## src/rtl/uart_rx_fifo_pkg.sv

```systemverilog
// rtl/uart_rx_fifo_pkg.sv - shared types and constants for the UART receive front end
// Contents:
//   UART_DATA_W  width of one received character
//   rx_state_t   receiver FSM state encoding
package uart_rx_fifo_pkg;

  localparam int UART_DATA_W = 8;

  typedef enum logic [1:0] {
    IDLE  = 2'd0,
    START = 2'd1,
    DATA  = 2'd2,
    STOP  = 2'd3
  } rx_state_t;

endpackage

```

## src/rtl/uart_rx_fifo_sync_fifo.sv

```systemverilog
// rtl/uart_rx_fifo_sync_fifo.sv - first-word-fall-through synchronous FIFO
// Ports:
//   clk, rst_n   clock, asynchronous active-low reset
//   push         write request; push_data is the word to store
//   pop          read request; ignored while empty
//   head         word at the read pointer, zero while empty
//   empty        no words held
//   count        number of words held (0..2**AW)
//   push_drop    registered pulse: a push was refused because the FIFO was full
module sync_fifo #(
  parameter int DW = 8,
  parameter int AW = 4
) (
  input  logic          clk,
  input  logic          rst_n,
  input  logic          push,
  input  logic [DW-1:0] push_data,
  input  logic          pop,
  output logic [DW-1:0] head,
  output logic          empty,
  output logic [AW:0]   count,
  output logic          push_drop
);

  localparam logic [AW:0] PTR_ONE = (AW+1)'(1);

  logic [DW-1:0] mem [2**AW];
  logic [AW:0]   wr_ptr;
  logic [AW:0]   rd_ptr;
  logic          full;
  logic          do_push;
  logic          do_pop;

  // Extra pointer MSB distinguishes full (MSBs differ) from empty (MSBs equal).
  assign empty = (wr_ptr == rd_ptr);
  assign full  = (wr_ptr[AW] != rd_ptr[AW]) && (wr_ptr[AW-1:0] == rd_ptr[AW-1:0]);

  assign do_pop  = pop && !empty;
  // A pop in the same cycle frees the slot, so a push into a full FIFO still lands.
  assign do_push = push && (!full || do_pop);

  assign count = wr_ptr - rd_ptr;
  assign head  = empty ? '0 : mem[rd_ptr[AW-1:0]];

  always_ff @(posedge clk or negedge rst_n) begin
    if (!rst_n) begin
      wr_ptr    <= '0;
      rd_ptr    <= '0;
      push_drop <= 1'b0;
    end else begin
      push_drop <= push && !do_push;
      if (do_push) wr_ptr <= wr_ptr + PTR_ONE;
      if (do_pop)  rd_ptr <= rd_ptr + PTR_ONE;
    end
  end

  // Storage is not reset; head is masked to zero while empty.
  always_ff @(posedge clk) begin
    if (do_push) mem[wr_ptr[AW-1:0]] <= push_data;
  end

endmodule

```

## src/rtl/uart_rx_fifo.sv

```systemverilog
// rtl/uart_rx_fifo.sv - 8N1 UART receiver with FIFO buffering and error pulses
// Ports:
//   clk, rst_n   core clock, asynchronous active-low reset
//   rxd          raw asynchronous serial input, idle high
//   rx_data      byte at FIFO head (zero when empty)
//   rx_valid     FIFO not empty
//   rx_ready     consumer accepts head; pop on rx_valid && rx_ready
//   rx_count     bytes held
//   frame_err    one-cycle pulse: stop bit sampled low
//   overrun      one-cycle pulse: good byte dropped, FIFO full
module uart_rx_fifo
  import uart_rx_fifo_pkg::*;
#(
  parameter int CLKS_PER_BIT = 16,
  parameter int FIFO_AW      = 4
) (
  input  logic                   clk,
  input  logic                   rst_n,
  input  logic                   rxd,
  output logic [UART_DATA_W-1:0] rx_data,
  output logic                   rx_valid,
  input  logic                   rx_ready,
  output logic [FIFO_AW:0]       rx_count,
  output logic                   frame_err,
  output logic                   overrun
);

  localparam int            BW       = $clog2(CLKS_PER_BIT);
  localparam logic [BW-1:0] BCNT_ONE = BW'(1);
  localparam logic [BW-1:0] BCNT_MID = BW'(CLKS_PER_BIT/2 - 1);
  localparam logic [BW-1:0] BCNT_END = BW'(CLKS_PER_BIT - 1);

  logic                   sync1, rxs;
  rx_state_t              state, state_n;
  logic [BW-1:0]          bcnt, bcnt_n;
  logic [2:0]             bidx, bidx_n;
  logic [UART_DATA_W-1:0] shift, shift_n;
  logic                   armed, armed_n;
  logic                   ferr_n;
  logic                   push;
  logic                   fifo_empty;

  always_ff @(posedge clk or negedge rst_n) begin
    if (!rst_n) begin
      sync1     <= 1'b1;
      rxs       <= 1'b1;
      state     <= IDLE;
      bcnt      <= '0;
      bidx      <= '0;
      shift     <= '0;
      armed     <= 1'b1;
      frame_err <= 1'b0;
    end else begin
      sync1     <= rxd;
      rxs       <= sync1;
      state     <= state_n;
      bcnt      <= bcnt_n;
      bidx      <= bidx_n;
      shift     <= shift_n;
      armed     <= armed_n;
      frame_err <= ferr_n;
    end
  end

  always_comb begin
    state_n = state;
    bcnt_n  = bcnt;
    bidx_n  = bidx;
    shift_n = shift;
    armed_n = armed;
    ferr_n  = 1'b0;
    push    = 1'b0;
    case (state)
      IDLE: begin
        // After a framing error the line must return high before a new
        // falling edge counts, so a held break reports only once.
        if (!armed) begin
          armed_n = rxs;
        end else if (!rxs) begin
          state_n = START;
          bcnt_n  = '0;
        end
      end
      START: begin
        if (bcnt == BCNT_MID) begin
          bcnt_n = '0;
          if (!rxs) begin
            state_n = DATA;
            bidx_n  = '0;
          end else begin
            state_n = IDLE;
          end
        end else begin
          bcnt_n = bcnt + BCNT_ONE;
        end
      end
      DATA: begin
        if (bcnt == BCNT_END) begin
          shift_n[bidx] = rxs;
          bcnt_n        = '0;
          bidx_n        = bidx + 3'd1;
          if (bidx == 3'd7) state_n = STOP;
        end else begin
          bcnt_n = bcnt + BCNT_ONE;
        end
      end
      STOP: begin
        if (bcnt == BCNT_END) begin
          state_n = IDLE;
          bcnt_n  = '0;
          if (rxs) begin
            push = 1'b1;
          end else begin
            ferr_n  = 1'b1;
            armed_n = 1'b0;
          end
        end else begin
          bcnt_n = bcnt + BCNT_ONE;
        end
      end
      default: state_n = IDLE;
    endcase
  end

  sync_fifo #(
    .DW (UART_DATA_W),
    .AW (FIFO_AW)
  ) u_fifo (
    .clk       (clk),
    .rst_n     (rst_n),
    .push      (push),
    .push_data (shift),
    .pop       (rx_ready),
    .head      (rx_data),
    .empty     (fifo_empty),
    .count     (rx_count),
    .push_drop (overrun)
  );

  assign rx_valid = !fifo_empty;

endmodule

```

## config.mk

```make
export PLATFORM = ihp-sg13g2
export DESIGN_NAME = uart_rx_fifo
export DESIGN_NICKNAME = d
export VERILOG_FILES = /design/src/rtl/uart_rx_fifo_pkg.sv /design/src/rtl/uart_rx_fifo_sync_fifo.sv /design/src/rtl/uart_rx_fifo.sv
export SDC_FILE = /design/constraint.sdc
export NUM_CORES = 1
export LEC_CHECK = 0
export BUFFER_PORTS_ARGS = -buffer_cell sg13g2_buf_2
export CAP_MARGIN = 20
export CORE_MARGIN = 20
export CORE_UTILIZATION = 50
export DETAILED_ROUTE_END_ITERATION = 7
export GPL_TIMING_DRIVEN = 0
export PLACE_DENSITY = 0.73
export SLEW_MARGIN = 20
export SYNTH_ARGS = -nofsm -noshare
export SYNTH_HDL_FRONTEND = slang
export SYNTH_SLANG_ARGS = --single-unit
```

## constraint.sdc

```tcl
create_clock -name clk -period 2.6 [get_ports clk]
set_input_delay 0.52 -clock clk [delete_from_list [all_inputs] [get_ports clk]]
set_output_delay 0.52 -clock clk [all_outputs]
set_load 0.02 [all_outputs]
```

=== Yosys cells after proc, flatten, opt, wreduce, memory -nomap -nowiden ===
Memories as Yosys holds them, arrays and structs flattened.
Index checks and enable logic that the tools add are counted.

* Reductions and logical operators: 18
* Muxes and demuxes: 33
* $add $sub $neg: 5
* Equality and inequality tests: 17
* $lt $le $gt $ge: 2

{| class="wikitable"
|+ Operators with widths
! kind !! number
|-
| 4-bit 2-to-1 mux || 4
|-
| 2-bit inequality test (second input constant) || 8
|-
| 2-bit 2-to-1 mux || 7
|-
| 1-bit 2-to-1 mux || 12
|-
| 4-bit case mux with 3 select lines || 1
|-
| 5-bit by 1-bit adder with 5-bit output (second input constant) || 2
|-
| 3-bit 2-to-1 mux || 3
|-
| 8-bit bitwise mux || 1
|-
| 8-bit 2-to-1 mux || 1
|-
| 2-bit case mux with 4 select lines || 1
|-
| 3-bit case mux with 2 select lines || 1
|-
| 6-bit AND reduction || 1
|-
| 5-bit == test || 1
|-
| 1-bit logical AND || 5
|-
| 5-bit subtractor || 1
|-
| 4-bit by 1-bit adder with 4-bit output (second input constant) || 1
|-
| 2-bit == test (second input constant) || 2
|-
| 4-bit by 3-bit == test with 1-bit output (second input constant) || 1
|-
| 4-bit == test || 1
|-
| 4-bit == test (second input constant) || 1
|-
| 3-bit by 4-bit < comparator with 1-bit output (second input constant) || 1
|-
| 2-bit AND reduction || 2
|-
| 4-bit AND reduction || 1
|-
| 2-bit nonzero test || 2
|-
| other kinds (12) || 14
|}

* Memories kept: 1
* Flip-flop bits (word level): 32
* Logic and storage cells: 87
* Bits in writable memories: 128
* Output and inout port bits: 16
* Bits of input ports: 4

{| class="wikitable"
|+ Memory list
! name !! depth !! width !! read ports !! clocked after Yosys merged registers in !! write ports !! RTL line !! RTL
|-
| u_fifo.mem || 16 || 8 || 1 || 0 || 1 || uart_rx_fifo_sync_fifo.sv:27 || <nowiki>logic [DW-1:0] mem [2**AW];</nowiki>
|}

=== Depth between registers and ports, before layout ===
* Depth in word-level cells: 7
* Mapped depth: 9
* Depth with buffers taken out: 6

=== Hierarchy ===
From an unflattened synthesis, not the netlist that was laid out.

* Cells, all modules: 598
* Area, all modules: 14712.3 µm²

{| class="wikitable"
|+ By module, submodules not included
! module !! instances !! cells each !! sequential area each (µm²) !! area each (µm²)
|-
| sync_fifo || 1 || 495 || 6809.4 || 12789.1
|-
| uart_rx_fifo || 1 || 103 || 1028.8 || 1923.2
|}

=== Worst setup path after synthesis ===
Ideal clock, no wire load.

* Kind: register to output
* From: register u_fifo.rd_ptr[0]
* To: output port rx_data[6]
* Data arrival time: 1.227 ns
* Stages on the path, launching flop included: 8
* Buffers on the path: 3
* Path slack: 0.853 ns
* Data required time: 2.080 ns
* Cell sequence: dfrbpq_1 -> buf_2 -> buf_2 -> buf_2 -> o21ai_1 -> a221oi_1 -> a22oi_1 -> nor3_1

* Longest elaborated chain between the ends: 2
* Elaborated cells on any way between the ends: 3
* Classes of those cells: eq/ne: 1; mux: 1; memory: 1

{| class="wikitable"
|+ Ends and longest elaborated chain
! what !! RTL line !! RTL
|-
| from (decl) || uart_rx_fifo_sync_fifo.sv:29 || <nowiki>logic [AW:0] rd_ptr;</nowiki>
|-
| from (signal assigned) || uart_rx_fifo_sync_fifo.sv:53 || <nowiki>if (do_pop) rd_ptr <= rd_ptr + PTR_ONE;</nowiki>
|-
| memory 16 x 8 bit / 5-bit == test (equally long branches) || -- ||
|-
| 8-bit 2-to-1 mux * || uart_rx_fifo_sync_fifo.sv:43 || <nowiki>assign head = empty ? '0 : mem[rd_ptr[AW-1:0]];</nowiki>
|-
| to (decl) || uart_rx_fifo.sv:20 || <nowiki>output logic [UART_DATA_W-1:0] rx_data,</nowiki>
|}

Every way passes the cells marked *; elsewhere a longest branch is shown, timed or not.

=== Worst setup path after layout ===
* From: register u_fifo.rd_ptr[2]
* To: output port rx_data[7]

Same word-level chain as after synthesis.

==> reports/results.tsv <==
metric	value	unit
initial antenna violation count	0	
Internal Power	6.284	mW
I/O Buffers	19	
wire length of the first global-routing pass	39.49	mm
worst-margin pin slew	0.4649	ns
GPL Wtd Cong	0.4665	
Post-Syn Area	14150	um2
r2r startpoint	u_fifo.rd_ptr[1]	
max-cap check violation count	0	
crit path from	u_fifo.rd_ptr[2]	
DR vias/cell	6.193	
DR WL/cell	30.53	um
CP endpoint kind	output pin	
final cell count without fillers	840	
number of global-route vias before repair	5553	
worst min-delay path class	register to register	
P_leak	761.4	nW
RSZ-0062 raised after global routing	false	
setup_tns	0	ns
Cell variety after synth	34	
Setup-failing EPs final	0	
Clk Tree Root Cell	buf_8	
Filler Cell Count	1261	
latest clock arrival within the worst-skew pair	0.37	ns
required time of the critical path	2.08	ns
Metal4 Use GR	0.3824	%
Gate power share	24.1	%
synthesized instance count	606	
CTS Sinks	160	
CTS tree	built	
GRT overflow	0	
DRC errors left	0	
Seq pwr share	43.6	%
outcome	complete, but fails checks	
n_taps	0	
final wirelength	25.64	mm
Antenna Nets Post-Route	0	
Clock Skew	0.006362	ns
Synth Area per Inst	23.36	um2
clock-pin slew on the worst setup and hold paths	0.03	ns
Sw Share	22.83	%
Metal3 usage	12.52	%
max-slew violation count	0	
crit start category	register	
Worst VDD drop	0.006447	V
initial DRC count	230	
clock share of power	32.3	%
Psw	1.859	mW
Pwr Density	476.8	nW/um2
Cells after DPL	790	
FF+latch count, synth	160	
Initial Util	51.83	%
final net count	846	
Pwr Total	8.143	mW
WS Path Type	register to output pin	
GRT busiest layer	Metal2	
max-fanout violation count	1	
Global Route Metal2 Usage	20.27	%
io pins	20	
Rows	43	
Vias	5202	
Final Cycle Share	95.54	%
Syn-to-layout area delta	20.66	%
Min-Delay Startpoint	sync1	
Core Region	27310	um2
chip height	208.3	um
Final min period	2.484	ns
H-tree depth	5	
Max Clock Freq	0.4026	GHz
# diodes	0	
Main synth FF type	dfrbpq_1	
drt first pass iters	4	
pin count of the biggest net entering global routing	17	
die width	208.3	um
Yosys Warn Count	1	
Num CTS Buffers	49	
Die ar.	43370	um2
Slew HR	81.46	%
Detail Placement HPWL	19.17	mm
worst-path fanout max	8	
Arr. time, crit path	1.96	ns
share of layout cells above drive strength 1	13.33	%
Total GRT Usage	8.072	%
Longest Clk Path Bufs	3	
final hold violation count	0	
register area share after synthesis	55.38	%
failing checks	max-fanout violations	
[cell usage after synthesis, types with 4 or more instances]
master	instances	area (um2)
mux2_1	136	2468
nor4_2	4	87.09
mux4_1	28	1067
xnor2_1	16	232.2
nand2b_1	21	190.5
nor3_1	20	181.4
nor2_1	17	123.4
and2_1	9	81.65
buf_1	32	232.2
nand4_1	10	108.9
nor2b_1	9	81.65
nand2_1	17	123.4
buf_4	11	159.7
buf_2	18	163.3
a22oi_1	8	86.79
a221oi_1	10	145.2
nand3_1	7	63.50
dfrbpq_1	160	7838
xor2_1	7	101.6
o21ai_1	23	208.7
a21oi_1	10	90.72
inv_1	15	81.65
[worst paths after layout]
check	endpoint	slack, ns	depth (start not counted)
setup / recovery	rx_data[7]	0.12	9
hold / removal	rxs	0.19	0
setup reg to reg	u_fifo.mem[15][6]	0.69	10
hold reg to reg	rxs	0.19	0
max in group asynchronous	frame_err	1.71	4
min in group asynchronous	u_fifo.wr_ptr[3]	0.44	2
[final cells by class]
| type | count | area (um2) | area share (%) |
|---|---|---|---|
| plain buffers | 63 | 602.4 | 3.527 |
| flip-flops and latches | 160 | 7838 | 45.89 |
| repair buffers | 58 | 491.7 | 2.879 |
| tie cells | 128 | 929.0 | 5.439 |
| multi-input cells | 367 | 5632 | 32.98 |
| inverters | 15 | 81.65 | 0.4781 |
| clock buffers | 49 | 1504 | 8.807 |
[metal layers]
| layer | wire (um) | vias to the layer above |
|---|---|---|
| Metal4 | 847 | 0 |
| Metal1 | - | 2673 |
| Metal5 | 0 | - |
| Metal3 | 10910 | 119 |
| Metal2 | 13890 | 2410 |
[critical path: stages (launching register included)]
cell and delay [ns]:
dfrbpq_1 0.18, buf_8 0.08, buf_2 0.18, buf_1 0.19, buf_4 0.18, nor2_1 0.11, a221oi_1 0.23, a22oi_1 0.10
nor3_1 0.19, buf_2 0.16
[kinds of logic (layout without fill, tap and decap cells)]
family                    after synthesis  count (layout)  share of synthesized area [%]
xor gates and xnor gates               23              23                          2.359
buffers and inverters                  78             185                          4.833
DFF                                   160             160                          55.38
AOI/OAI and AO/OA                      54              54                          4.036
other                                   1             128                        0.05128
muxes                                 164             164                          24.97
and+or+nand+nor                       126             126                          8.371
[power by group through the flow]
stage	combinational (mW)	sequential (mW)	clock, mW
2_1_floorplan	1.38	3.56	0
3_3_place_gp	1.81	3.57	0
3_5_place_dp	1.93	3.57	0
4_1_cts	1.94	3.55	2.65
5_1_grt	2.09	3.56	2.76
6_report	1.96	3.55	2.63
[placed cells by master, fill, tap and decap left out, types with 9 or more instances in the layout]
master / count
mux2_1: 136
dfrbpq_1: 160
inv_1: 15
tiehi: 128
buf_2: 40
buf_16: 16
nand2b_1: 21
a221oi_1: 10
nand4_1: 10
buf_1: 65
mux4_1: 28
nand2_1: 17
buf_8: 36
nor3_1: 19
nor2b_1: 9
xnor2_1: 16
buf_4: 13
and2_1: 9
nor2_1: 17
a21oi_1: 10
o21ai_1: 23
[registers in the layout (all words and copies together), names as in the netlist]
signal,count
u_fifo.push_drop,1
shift,8
bcnt,4
u_fifo.mem,128
bidx,3
frame_err,1
u_fifo.wr_ptr,5
rxs,1
sync1,1
armed,1
state,2
u_fifo.rd_ptr,5
[through the flow]
step | util [%] | instance area (um2) | hold slack [ns] | worst slack [ns]
3_5_place_dp | 56.85 | 15520 | 0.1869 | 0.003866
2_1_floorplan | - | 15080 | 0.1836 | 0.8534
3_3_place_gp | 55.84 | 15250 | 0.1858 | 0.5104
5_1_grt | 62.54 | 17080 | 0.1988 | 0.001749
4_1_cts | 62.44 | 17050 | 0.1939 | 0.04240
6_report | 62.54 | 17080 | 0.1920 | 0.1161
[timing repair]
action | CTS | global route
gates resized for setup | 8 | 3
endpoints found under the setup margin | 8 | 2
hold buffers | 0 | 0
pin swaps | 0 | 1
setup buffers | 0 | 1
cloned | 0 | 0
Note: power is estimated with default switching activity, not from simulation.
